--- src/rtl/uart_rx_frame_checker_sat_counter.sv ---
// ============================================================================
// Module      : sat_counter
// Description : Saturating event counter. clr alone zeroes the count, clr
//               together with inc loads 1, inc alone counts up and sticks
//               at all-ones.
// Revision    : 1.0 - initial release
// ============================================================================
`default_nettype none

module sat_counter #(
  parameter int WIDTH = 8
) (
  input  logic             clk,
  input  logic             reset_n,
  input  logic             inc,
  input  logic             clr,
  output logic [WIDTH-1:0] cnt
);

  localparam logic [WIDTH-1:0] CNT_MAX = {WIDTH{1'b1}};

  // Count events; clear has priority but still records a same-cycle event
  always_ff @(posedge clk or negedge reset_n) begin
    if (!reset_n) begin
      cnt <= '0;
    end else if (clr) begin
      cnt <= inc ? WIDTH'(1) : '0;
    end else if (inc && (cnt != CNT_MAX)) begin
      cnt <= cnt + WIDTH'(1);
    end
  end

endmodule

`default_nettype wire

--- config.mk ---
export PLATFORM = ihp-sg13g2
export DESIGN_NAME = sat_counter
export DESIGN_NICKNAME = d
export VERILOG_FILES = /design/src/rtl/uart_rx_frame_checker_sat_counter.sv
export SDC_FILE = /design/constraint.sdc
export NUM_CORES = 1
export LEC_CHECK = 0
export BUFFER_PORTS_ARGS = -buffer_cell sg13g2_buf_4
export CAP_MARGIN = 20
export CORE_AREA = 20 20 83 86
export CTS_CLUSTER_DIAMETER = 80
export DETAILED_ROUTE_END_ITERATION = 7
export DIE_AREA = 0 0 103 106
export PLACE_DENSITY_LB_ADDON = 0.2
export SETUP_SLACK_MARGIN = 0.4
export SKIP_LAST_GASP = 1
export SLEW_MARGIN = 20
export SYNTH_ARGS = -nofsm -noshare
export SYNTH_HDL_FRONTEND = slang
export SYNTH_SLANG_ARGS = --single-unit
--- constraint.sdc ---
create_clock -name clk -period 1 [get_ports clk]
set_clock_uncertainty 0.1 [all_clocks]
set_input_delay 0.05 -clock clk [delete_from_list [all_inputs] [get_ports clk]]
set_output_delay 0.05 -clock clk [all_outputs]
set_load 0.01 [all_outputs]
==> results summary, run 1 <==
The total area inside the core boundary comes to about 3800 um2. The peak clock frequency supported by timing came out at ~1100 MHz. After synthesis the netlist holds a flip-flop and latch count of 8. The required arrival time at the worst endpoint is around 0.94 ns.

The mean number of vias per cell came out at 5.65. After global routing, the most crowded layer is Metal2. The max-slew violation count came out at 0. The worst setup slack for register-to-register paths is approximately 0.082 ns. The count of yosys warnings during synthesis is 1. The violation count after the first detailed-route iteration is 20. In the detailed route, the total length drawn on Metal4 is around 12 um. More flip-flops sit in one register than any other, and that register is cnt.

The top cell types in the final layout, fill and taps aside, are sg13g2_buf_8, sg13g2_buf_1, sg13g2_dfrbpq_2, sg13g2_buf_2, sg13g2_buf_4. The final instance count without filler cells is 74. In the final layout, the registers with the most flip-flops are cnt: 8 flops. The global-route wire length before repair came out at 2850 um. The cell with the largest stage delay on the worst path is sg13g2_dfrbpq_2. The power density over the cells is ~540 nW/um2. For the pin with the worst max-slew slack, the measured transition is around 0.14 ns. The biggest area contributor in the post-synthesis netlist is sg13g2_dfrbpq_1. The portion of the clock cycle consumed by the worst path in the final layout came out at 0.918. The total leakage power came out at between 0.15 and 0.2 uW. The number of global-route vias before repair is ~450.

The number of max-fanout violations in the final report was 0. The stage delay of the slowest cell on the critical path came out at roughly 0.21 ns. The critical path is of the register to register type. The final RePlAce weighted congestion is about 0.49. The startpoint identified for the worst register-to-register timing path is cnt[3]. Power comes to roughly 660 uW. The sort of element at the start of the critical path is a register. Wires add up to about 1800 um. The minimum hold slack is -0.0671 ns.

The post-place instance area is about 970 um2. The arrival time at the worst endpoint came out at 0.86 ns. Once layout is done, the placed cells without fillers occupy between 1000 and 1500 um2. Across the run, the number of max-cap violations was 0. The register with the most flip-flops in the layout has 8 of them. The checks that failed: negative hold slack. Tracing the worst setup path back leads to its startpoint at cnt[3]. The combined global-route utilization of all metal layers is 0.0249.

The die covers 10900 um2. The clock net sink count came out at 8. Setup repair after global routing could not meet its margin everywhere. The routing usage on Metal3 is 0.0451. The antenna diode instance count came out at 0.

The number of nets in the synthesized netlist is 50. After detailed routing, the number of remaining DRC violations is 0. The kind of end point of the critical path is a register. The final-report setup violation count is 0. The fraction of layout instances using a drive strength above 1 is 0.486.

The sequential area share after synthesis is 0.491. In this design, the largest share of critical-path delay is due to flip-flops. The area taken by multi-input logic gates is between 300 and 400 um2.

In this run the most critical hold path is launched from clr. The layout-stage area growth over the synthesis result is 52.3%. The number of library cell types mapped by synthesis is 16. The share of synthesized area in the top cell type comes to 0.491.

The layout net count came out at 79. The clock edge transition at the registers on the reported setup and hold paths came out at 0.05 ns. The starting density of the core came out at 0.212. The clock insertion delay at the later pin of the skew report is ~0.15 ns. The count of standard-cell rows is 16.

For the final routed database, the setup TNS stands at 0 ns. The number of iterations in the first detailed-routing pass is 3. The buffer depth of the longest clock path is 2.

For the finished layout, the period the worst path requires is 0.918 ns. The final-report hold violation count came out at 1. Entering global routing, the biggest net connects 9 pins. The most common cell after layout, fill and taps aside is sg13g2_buf_8. The die height is 106 um.

The final HPWL from detailed placement is 1330 um. In this run the remaining antenna-violating nets after routing total 0. The deepest level of the CTS H-tree came out at 1. The number of top-level design ports is 12.

The critical-path maximum fanout is 3. The post-synthesis cell count is 46. The number of cells in the design after placement came out at 61. Together, buffers and inverters on the worst path number 1.

Global routing finished with a remaining overflow of 0. Detailed routing inserted a total of 418 vias. The storage element area is approximately 410 um2.

Counting the buffers created by CTS gives 3. The number of antenna violations at the first check in global routing came to 0. The mean post-synth cell area is 17.4 um2. The Metal2 routed wirelength after detailed routing is around 990 um.

The number of well-tap cells placed came out at 0. The remaining max-slew budget at the tightest pin is 0.943. The layout filler cell count came out at roughly 260. Yosys attributes the largest share of cell area to sg13g2_dfrbpq_1, sg13g2_a21oi_1, sg13g2_and4_1, sg13g2_and3_1, sg13g2_mux2_1. The Metal2 routing resource usage after global routing is 0.0556. The number of buffer cells added on primary ports came out at 11. After detailed routing, the Metal3 layer carries a little over 800 um of wire.

The signal on the critical path passes through and4_2 -> buf_8 -> a21oi_2 -> mux2_1. In this run the clock root is driven by a sg13g2_buf_2. The final routed wire length divided by cell count is between 20 and 25 um.

The Metal4 layer usage reported by global route is 0. The peak supply drop came out at 4510 uV. The cell area that synthesis handed to floorplanning was 798 um2. The run finished, with violations left. The tightest min-delay check is of the input port to register type.

The floorplan step set the die width to slightly above 100 um. TritonCTS built the clock tree.
## cell type report
class,count,share of cell area
clock buffer,4,0.0284
inverter,2,0.00896
multi-input combinational,34,0.310
sequential,8,0.334
timing repair buffer,26,0.318
## worst paths after layout
path,cells after the start,endpoint
worst max-delay path,4,cnt[2]
worst min-delay path,2,cnt[1]
worst max register to register,4,cnt[2]
worst min register to register,2,cnt[7]
max in group asynchronous,1,cnt[2]
min in group asynchronous,1,cnt[6]
## Yosys cell counts
cell type	n
sg13g2_a21oi_2	2
sg13g2_buf_1	1
sg13g2_mux2_1	2
sg13g2_buf_8	1
sg13g2_dfrbpq_1	8
sg13g2_nor2_1	4
sg13g2_nor2b_1	3
sg13g2_nand3_1	2
sg13g2_and4_1	3
sg13g2_inv_1	2
sg13g2_and3_2	1
sg13g2_nand4_1	2
sg13g2_nor3_1	4
sg13g2_and3_1	3
sg13g2_a21oi_1	6
sg13g2_and2_1	2
## cells by family (layout without fill, tap and decap cells)
kind of cell / count (synthesis) / in the layout / synth area share
simple gates: 24 / 24 / 0.307
compound gates: 8 / 8 / 0.105
flops: 8 / 8 / 0.491
buf+inv: 4 / 32 / 0.0523
mux: 2 / 2 / 0.0455
## worst register-to-register path: stages (launching register included)
cell and delay, ns:
sg13g2_dfrbpq_2 0.21, sg13g2_and4_2 0.21, sg13g2_buf_8 0.09, sg13g2_a21oi_2 0.06
sg13g2_mux2_1 0.13
## per-stage QoR
stage                     setup WS, ns   util
final                           0.0824  0.322
after global routing            0.0413  0.322
after CTS                        0.107  0.281
after detailed placement        0.0778  0.258
after global placement          0.0897  0.258
after floorplan                  0.130      -
## routing by layer
layer,vias to the layer above,part of all wire
Metal3,7,0.45
Metal1,227,-
Metal5,-,0
Metal2,184,0.55
Metal4,0,0.0066
## repair_timing
item | 4_1_cts | 5_1_grt
setup endpoints to repair | 16 | 16
resized for setup | 11 | 15
hold endpoints to repair | 2 | 1
setup buffers | 3 | 6
pin swaps | 2 | 5
## power breakdown
group | internal (uW) | switching (uW) | total (uW)
sequential | 444 | 4.96 | 449
clock | 70.6 | 73.7 | 144
combinational | 38.0 | 30.7 | 68.7
No activity file was read; power rests on OpenSTA's default activity.
==> run 2: changes to the inputs <==
Clock period 1 ns to 0.8 ns, I/O delays scaled along.
==> run 2 against run 1 <==
Against the previous run: the flow finishes with violations (negative hold slack, negative setup slack); non-clock buffer count grew 3; die area stayed put; critical path depth unchanged; clock power rose by 28%; fmax decreased by 0.18%; sequential power grew 25%; sequential share of layout area fell by 1.7 points; worst hold slack better by 0.013 ns; critical path type unchanged; largest power group unchanged; highest routed layer unchanged.
==> results summary, run 2 (same netlist as run 1, synthesis figures left out) <==
The flow ran to the end, but the final reports show violations. The final reports fail on negative hold slack, negative setup slack. The max-slew violation count is 0 (unchanged). The core area came out at 3770 um2 (unchanged). The portion of the clock cycle consumed by the worst path in the final layout came out at 1.15 (+0.232). The library cell used most frequently in the layout, excluding fill and tap cells, is sg13g2_buf_8.

The peak supply drop came to 3740 uV (-17%). The stage delay of the slowest cell on the critical path came out at 0.22 ns (about the same). The worst hold path belongs to the class input port to register. The clock edge transition at the registers on the reported setup and hold paths is 0.05 ns (about the same). The number of vias in the routed layout was 440 (+5.3%).

The deepest level of the CTS H-tree came to 1 (unchanged). The cell depth of the worst min-delay path is 2 (unchanged). The number of well-tap cells placed came out at 0 (unchanged). The clock buffer count from CTS is 3 (unchanged). The number of buffers and inverters on the critical path is 1 (unchanged).

The clock net sink count is 8 (unchanged). The buffer type at the clock tree root is sg13g2_buf_2. The largest registers in the layout are cnt: 8 flops. The violation count after the first detailed-route iteration is 6 (-70%). The remaining max-slew budget at the tightest pin came out at 0.956 (+0.0132).

The setup TNS came to -0.714 ns (-0.714 ns). The kind of cell with the highest combined delay along the critical path is simple AND/OR/NAND/NOR gates. The number of iterations in the first detailed-routing pass is 4 (+1). The number of max-fanout violations in the final report is 0 (unchanged).

The critical-path maximum fanout is 3 (unchanged). The minimum hold slack came out at -0.0539 ns (+0.0132 ns). The transition time at the pin with the least slew margin came out at 0.109 ns (-0.0331 ns). The number of antenna violations at the first check in global routing came out at 0 (unchanged). Setup repair after global routing could not meet its margin everywhere.

The number of top-level design ports is 12 (unchanged). The buffer depth of the longest clock path is 2 (unchanged). The mean number of vias per cell is 5.71 (+1.2%). The total leakage power is 0.167 uW (-1.0%). Among all stages on the critical path, the largest delay is contributed by sg13g2_and4_2. The area enclosed by the die boundary came to 10900 um2 (unchanged). The worst setup path is captured at a register. Counting flops per register, the top entry is cnt.

The die width is 103 um (unchanged). The arrival time at the worst endpoint is 0.86 ns (about the same). The combined global-route utilization of all metal layers came out at 0.0247 (-0.000193). The overall overflow remaining after global route came out at 0 (unchanged). The number of nets with antenna violations after detailed routing is 0 (unchanged). The required arrival time at the worst endpoint is 0.74 ns (-0.20 ns). TritonCTS built the clock tree. The worst-case reg-to-reg path depth is 4 (unchanged). The layout-stage area growth over the synthesis result came out at 59.8%. The max capacitance violation total was 0 (unchanged).

The power density over the cells came to 657 nW/um2 (+21%). In the layout the commonest cells are sg13g2_buf_8, sg13g2_buf_1, sg13g2_dfrbpq_2, sg13g2_buf_4. Walking the worst path, the cells encountered are and4_2 -> buf_8 -> a21oi_2 -> mux2_1. The pin count of the biggest net entering global routing came out at 9 (unchanged). The final RePlAce weighted congestion came out at 0.490 (+0.41%).

The global-route wire length before repair is 2850 um (unchanged). The wire length after detailed routing is 1760 um (-3.1%). The final worst slack came out at -0.119 ns (-0.202 ns). The post-route minimum period came out at 0.919 ns (+0.00170 ns). STA classifies the critical path startpoint as a register. The number of gates on the worst path with buffers counted is 4 (unchanged). The final routed wire length divided by cell count came out at 22.8 um (-6.9%). The number of flip-flops under the largest register name came to 8 (unchanged). The number of buffer cells added on primary ports is 11 (unchanged). The final instance count without filler cells is 77 (+4.1%). The layout net count came out at 82 (+3.8%). The peak clock frequency supported by timing is 1090 MHz (-0.18%).

The number of global-route vias before repair is 450 (+1.1%). The die height came to 106 um (unchanged). The antenna diode instance count is 0 (unchanged). The final-report hold violation count was 7 (+6). The final HPWL from detailed placement is 1300 um (-1.9%).

The number of cells in the design after placement is 68 (+11%). The clock insertion delay at the later pin of the skew report is 0.16 ns (about the same). The starting density of the core came to 0.212 (unchanged).

The count of standard-cell rows came out at 16 (unchanged). The critical path is of the register to register type. The fraction of layout instances using a drive strength above 1 came to 0.455 (-0.0319).

The remaining design rule violation count came to 0 (unchanged). The final-report setup violation count is 8 (+8).
run 2: changes by cell type in the layout (fill, tap and decap cells not counted), sizes merged:
| cell | previous run | this run |
|---|---|---|
| buf | 30 | 33 |
run 2: worst paths after layout:
kind | endpoint | slack, ns | start
worst max-delay path | cnt[2] | -0.12 | cnt[1]
worst min-delay path | cnt[4] | -0.05 | clr
min in group asynchronous | cnt[7] | 0 | reset_n
worst min register to register | cnt[4] | 0.28 | cnt[4]
worst max register to register | cnt[2] | -0.12 | cnt[1]
max in group asynchronous | cnt[3] | 0.58 | reset_n
run 2: repair_timing:
action | in CTS | in global routing
setup buffers | 1 | 4
gates cloned | 0 | 0
setup endpoints to repair | 16 | 16
endpoints found under the hold margin | 7 | 7
pin swaps | 0 | 5
resized for setup | 12 | 10
run 2: final cells by class:
cell class	instances	area [um2]
clock buffer	4	34.5
fill	250	2500
inverter	2	10.9
multi-input combinational	34	372
sequential	8	405
timing repair buffer	29	454
run 2: stage by stage:
step / hold WS [ns] / setup WS (ns) / area, um2 / power, uW / utilization
6_report: -0.0539 / -0.119 / 1280 / 839 / 0.338
2_1_floorplan: 0.0370 / -0.0696 / 802 / 593 / -
4_1_cts: -0.0499 / -0.107 / 1160 / 839 / 0.308
3_3_place_gp: 0.115 / -0.0741 / 1050 / 643 / 0.278
5_1_grt: -0.0460 / -0.151 / 1280 / 866 / 0.338
3_5_place_dp: 0.116 / -0.0801 / 1050 / 643 / 0.278
run 2: where the power goes:
part           switching, uW  internal (uW)
clock                   95.9           88.3
sequential              8.24            555
combinational           35.7           55.6
total                    140            699
run 2: layer usage:
metal   global-route usage  routed length, um
Metal5                   0                  0
Metal4                   0                  5
Metal3              0.0382                777
Metal2              0.0644                973
==> run 3: changes to the inputs <==
Settings changed: CAP_MARGIN 20 to 10, MAX_ROUTING_LAYER from default to Metal4.
==> run 3 against run 2 <==
Against the previous run: the flow still finishes with violations (negative hold slack, negative setup slack); critical endpoint unchanged; sequential share of layout area did not move; flip-flop and latch count did not move; total power barely moved; die area did not move; largest power group unchanged; largest cell class unchanged; non-clock buffer count did not move; highest routed layer unchanged.
==> results summary, run 3 (same netlist as run 1, synthesis figures left out) <==
The peak clock frequency supported by timing is 1090 MHz (about the same). The largest registers in the layout are cnt: 8 flops. The combined global-route utilization of all metal layers came to 0.0347 (+0.00999). The antenna diode instance count is 0 (unchanged). The layout-stage area growth over the synthesis result is 59.8% (unchanged).

The number of buffer cells added on primary ports is 11 (unchanged). The remaining design rule violation count came out at 0 (unchanged). Leaving out fill and tap cells, the most frequent cells in the layout are sg13g2_buf_8, sg13g2_buf_1, sg13g2_dfrbpq_2, sg13g2_buf_4. The cell depth of the worst min-delay path was 2 (unchanged).

The fraction of layout instances using a drive strength above 1 came out at 0.455 (unchanged). In this run the critical register-to-register path is launched from cnt[1]. The buffer depth of the longest clock path is 2 (unchanged). The number of nets with antenna violations after detailed routing came to 0 (unchanged).

Ranked by flip-flop count, first place goes to cnt. The count of standard-cell rows was 16 (unchanged). The kind of end point of the critical path is a register. The setup TNS was -0.721 ns (-0.00681 ns). The die width is 103 um (unchanged). STA classifies the critical path startpoint as a register. The mean number of vias per cell came out at 5.70 (-0.23%). The endpoint identified for the worst register-to-register timing path is cnt[2]. The number of flip-flops under the largest register name came out at 8 (unchanged). The required arrival time at the worst endpoint is 0.74 ns (about the same). The number of global-route vias before repair was 452 (+0.44%).

The number of well-tap cells placed was 0 (unchanged). The part of the power in registers came out at 0.672 (about the same). The core area came to 3770 um2 (unchanged). The transition time at the pin with the least slew margin came out at 0.110 ns (+0.000562 ns). The setup slack after placement is -0.0801 ns (unchanged). Setup repair after global routing could not meet its margin everywhere. The layout filler cell count came out at 250 (unchanged). The remaining max-slew budget at the tightest pin is 0.956 (about the same).

The post-route minimum period is 0.919 ns (+0.0000980 ns). The final worst slack came out at -0.119 ns (-0.0000980 ns). The violation count after the first detailed-route iteration is 6 (unchanged). The number of vias in the routed layout is 439 (-0.23%). The worst hold path belongs to the class input port to register.

The critical-path maximum fanout is 3 (unchanged). The end point of the worst hold path is cnt[4]. The worst setup slack for register-to-register paths is -0.12 ns (about the same). The global-route wire length before repair came out at 2870 um (+0.49%). The clock insertion delay at the later pin of the skew report is 0.16 ns (about the same). The overall overflow remaining after global route is 0 (unchanged). The pin count of the biggest net entering global routing came out at 9 (unchanged).

The final routed wire length divided by cell count is 22.9 um (+0.57%). The fraction of power spent switching nets came out at 0.166 (-0.000241). The final-report hold violation count came out at 7 (unchanged). The final HPWL from detailed placement is 1300 um (unchanged). The clock buffer count from CTS came out at 3 (unchanged). The portion of the clock cycle consumed by the worst path in the final layout came out at 1.15 (about the same). The total leakage power came out at 0.167 uW (unchanged). The number of max-fanout violations in the final report came out at 0 (unchanged).

The max-slew violation count is 0 (unchanged). The starting density of the core came out at 0.212 (unchanged). The max capacitance violation total was 0 (unchanged). The arrival time at the worst endpoint is 0.86 ns (about the same).

The clock group share of total power came to 0.220 (about the same). The deepest level of the CTS H-tree came out at 1 (unchanged). The root buffer cell chosen for the clock tree is sg13g2_buf_2.

The switching component of the power came to 140 uW (-0.16%). The power share of the combinational group came out at 0.109 (about the same). The number of iterations in the first detailed-routing pass is 3 (-1).

The final reports fail on negative hold slack, negative setup slack. The worst-case reg-to-reg path depth came out at 4 (unchanged). The area enclosed by the die boundary is 10900 um2 (unchanged). The cell-internal power came to 699 uW (about the same). The final-report setup violation count is 8 (unchanged).

The number of top-level design ports came to 12 (unchanged). Leaving out fill and tap cells, the most frequent cell in the layout is sg13g2_buf_8. The clock edge transition at the registers on the reported setup and hold paths is 0.05 ns (about the same). The clock net sink count came out at 8 (unchanged). The die height is 106 um (unchanged). The final RePlAce weighted congestion came out at 0.604 (+23%). The flow ran to the end, but the final reports show violations. The minimum hold slack is -0.0532 ns (+0.000720 ns). TritonCTS built the clock tree. The peak supply drop came out at 3740 uV (about the same).

The launch instance of the worst min-delay path is clr. The layout net count is 82 (unchanged). The wire length after detailed routing was 1770 um (+0.57%). The critical path is of the register to register type. The number of antenna violations at the first check in global routing came out at 0 (unchanged). The power density over the cells is 657 nW/um2 (about the same).
[run 3: cell counts in the layout (fill, tap and decap cells not counted)]
No cell type changed its count.
[run 3: final cells by class]
class                      count  area (um2)  area share
clock buffer                   4        34.5      0.0270
sequential                     8         405       0.317
inverter                       2        10.9     0.00853
timing repair buffer          29         454       0.356
multi-input combinational     34         372       0.292
[run 3: how the worst max path moves through the flow]
stage,startpoint,slack [ns],endpoint
finish,cnt[1],-0.12,cnt[2]
global route,cnt[1],-0.15,cnt[2]
CTS,cnt[1],-0.11,cnt[2]
detailed placement,cnt[1],-0.08,cnt[2]
global placement,cnt[1],-0.07,cnt[2]
floorplan,cnt[1],-0.07,cnt[2]
[run 3: metrics by stage]
stage                      util  power (uW)  hold slack (ns)  instance area (um2)  cells
after floorplan               -         593           0.0370                  802     46
after global placement    0.278         643            0.115                 1050     68
after detailed placement  0.278         643            0.116                 1050     68
after CTS                 0.308         839          -0.0499                 1160     73
after global routing      0.338         866          -0.0460                 1280     77
final                     0.338         838          -0.0532                 1280     77
[run 3: power groups by stage]
stage          clock network [uW]  logic [uW]  registers [uW]
2_1_floorplan                   0        21.6             571
3_3_place_gp                    0        75.2             567
3_5_place_dp                    0        75.3             568
4_1_cts                       187        89.3             562
5_1_grt                       202         101             563
6_report                      184        91.2             563
[run 3: what timing repair did]
action,4_1_cts,5_1_grt
setup endpoints to repair,16,16
hold endpoints to repair,7,7
pin swaps,0,5
gates resized for setup,12,10
setup buffers,1,4
[run 3: worst max-delay path, cell delays in order, from the launching register on]
cell and delay, ns:
sg13g2_dfrbpq_2 0.20, sg13g2_and4_2 0.22, sg13g2_buf_8 0.09, sg13g2_a21oi_2 0.06, sg13g2_mux2_1 0.14
[run 3: metal layers]
| metal | GRT usage | routed length, um | up-vias |
|---|---|---|---|
| Metal2 | 0.0644 | 979 | 201 |
| Metal4 | 0 | 10 | 0 |
| Metal3 | 0.0382 | 777 | 2 |
| Metal1 | - | - | 236 |
| Metal5 | - | 0 | - |
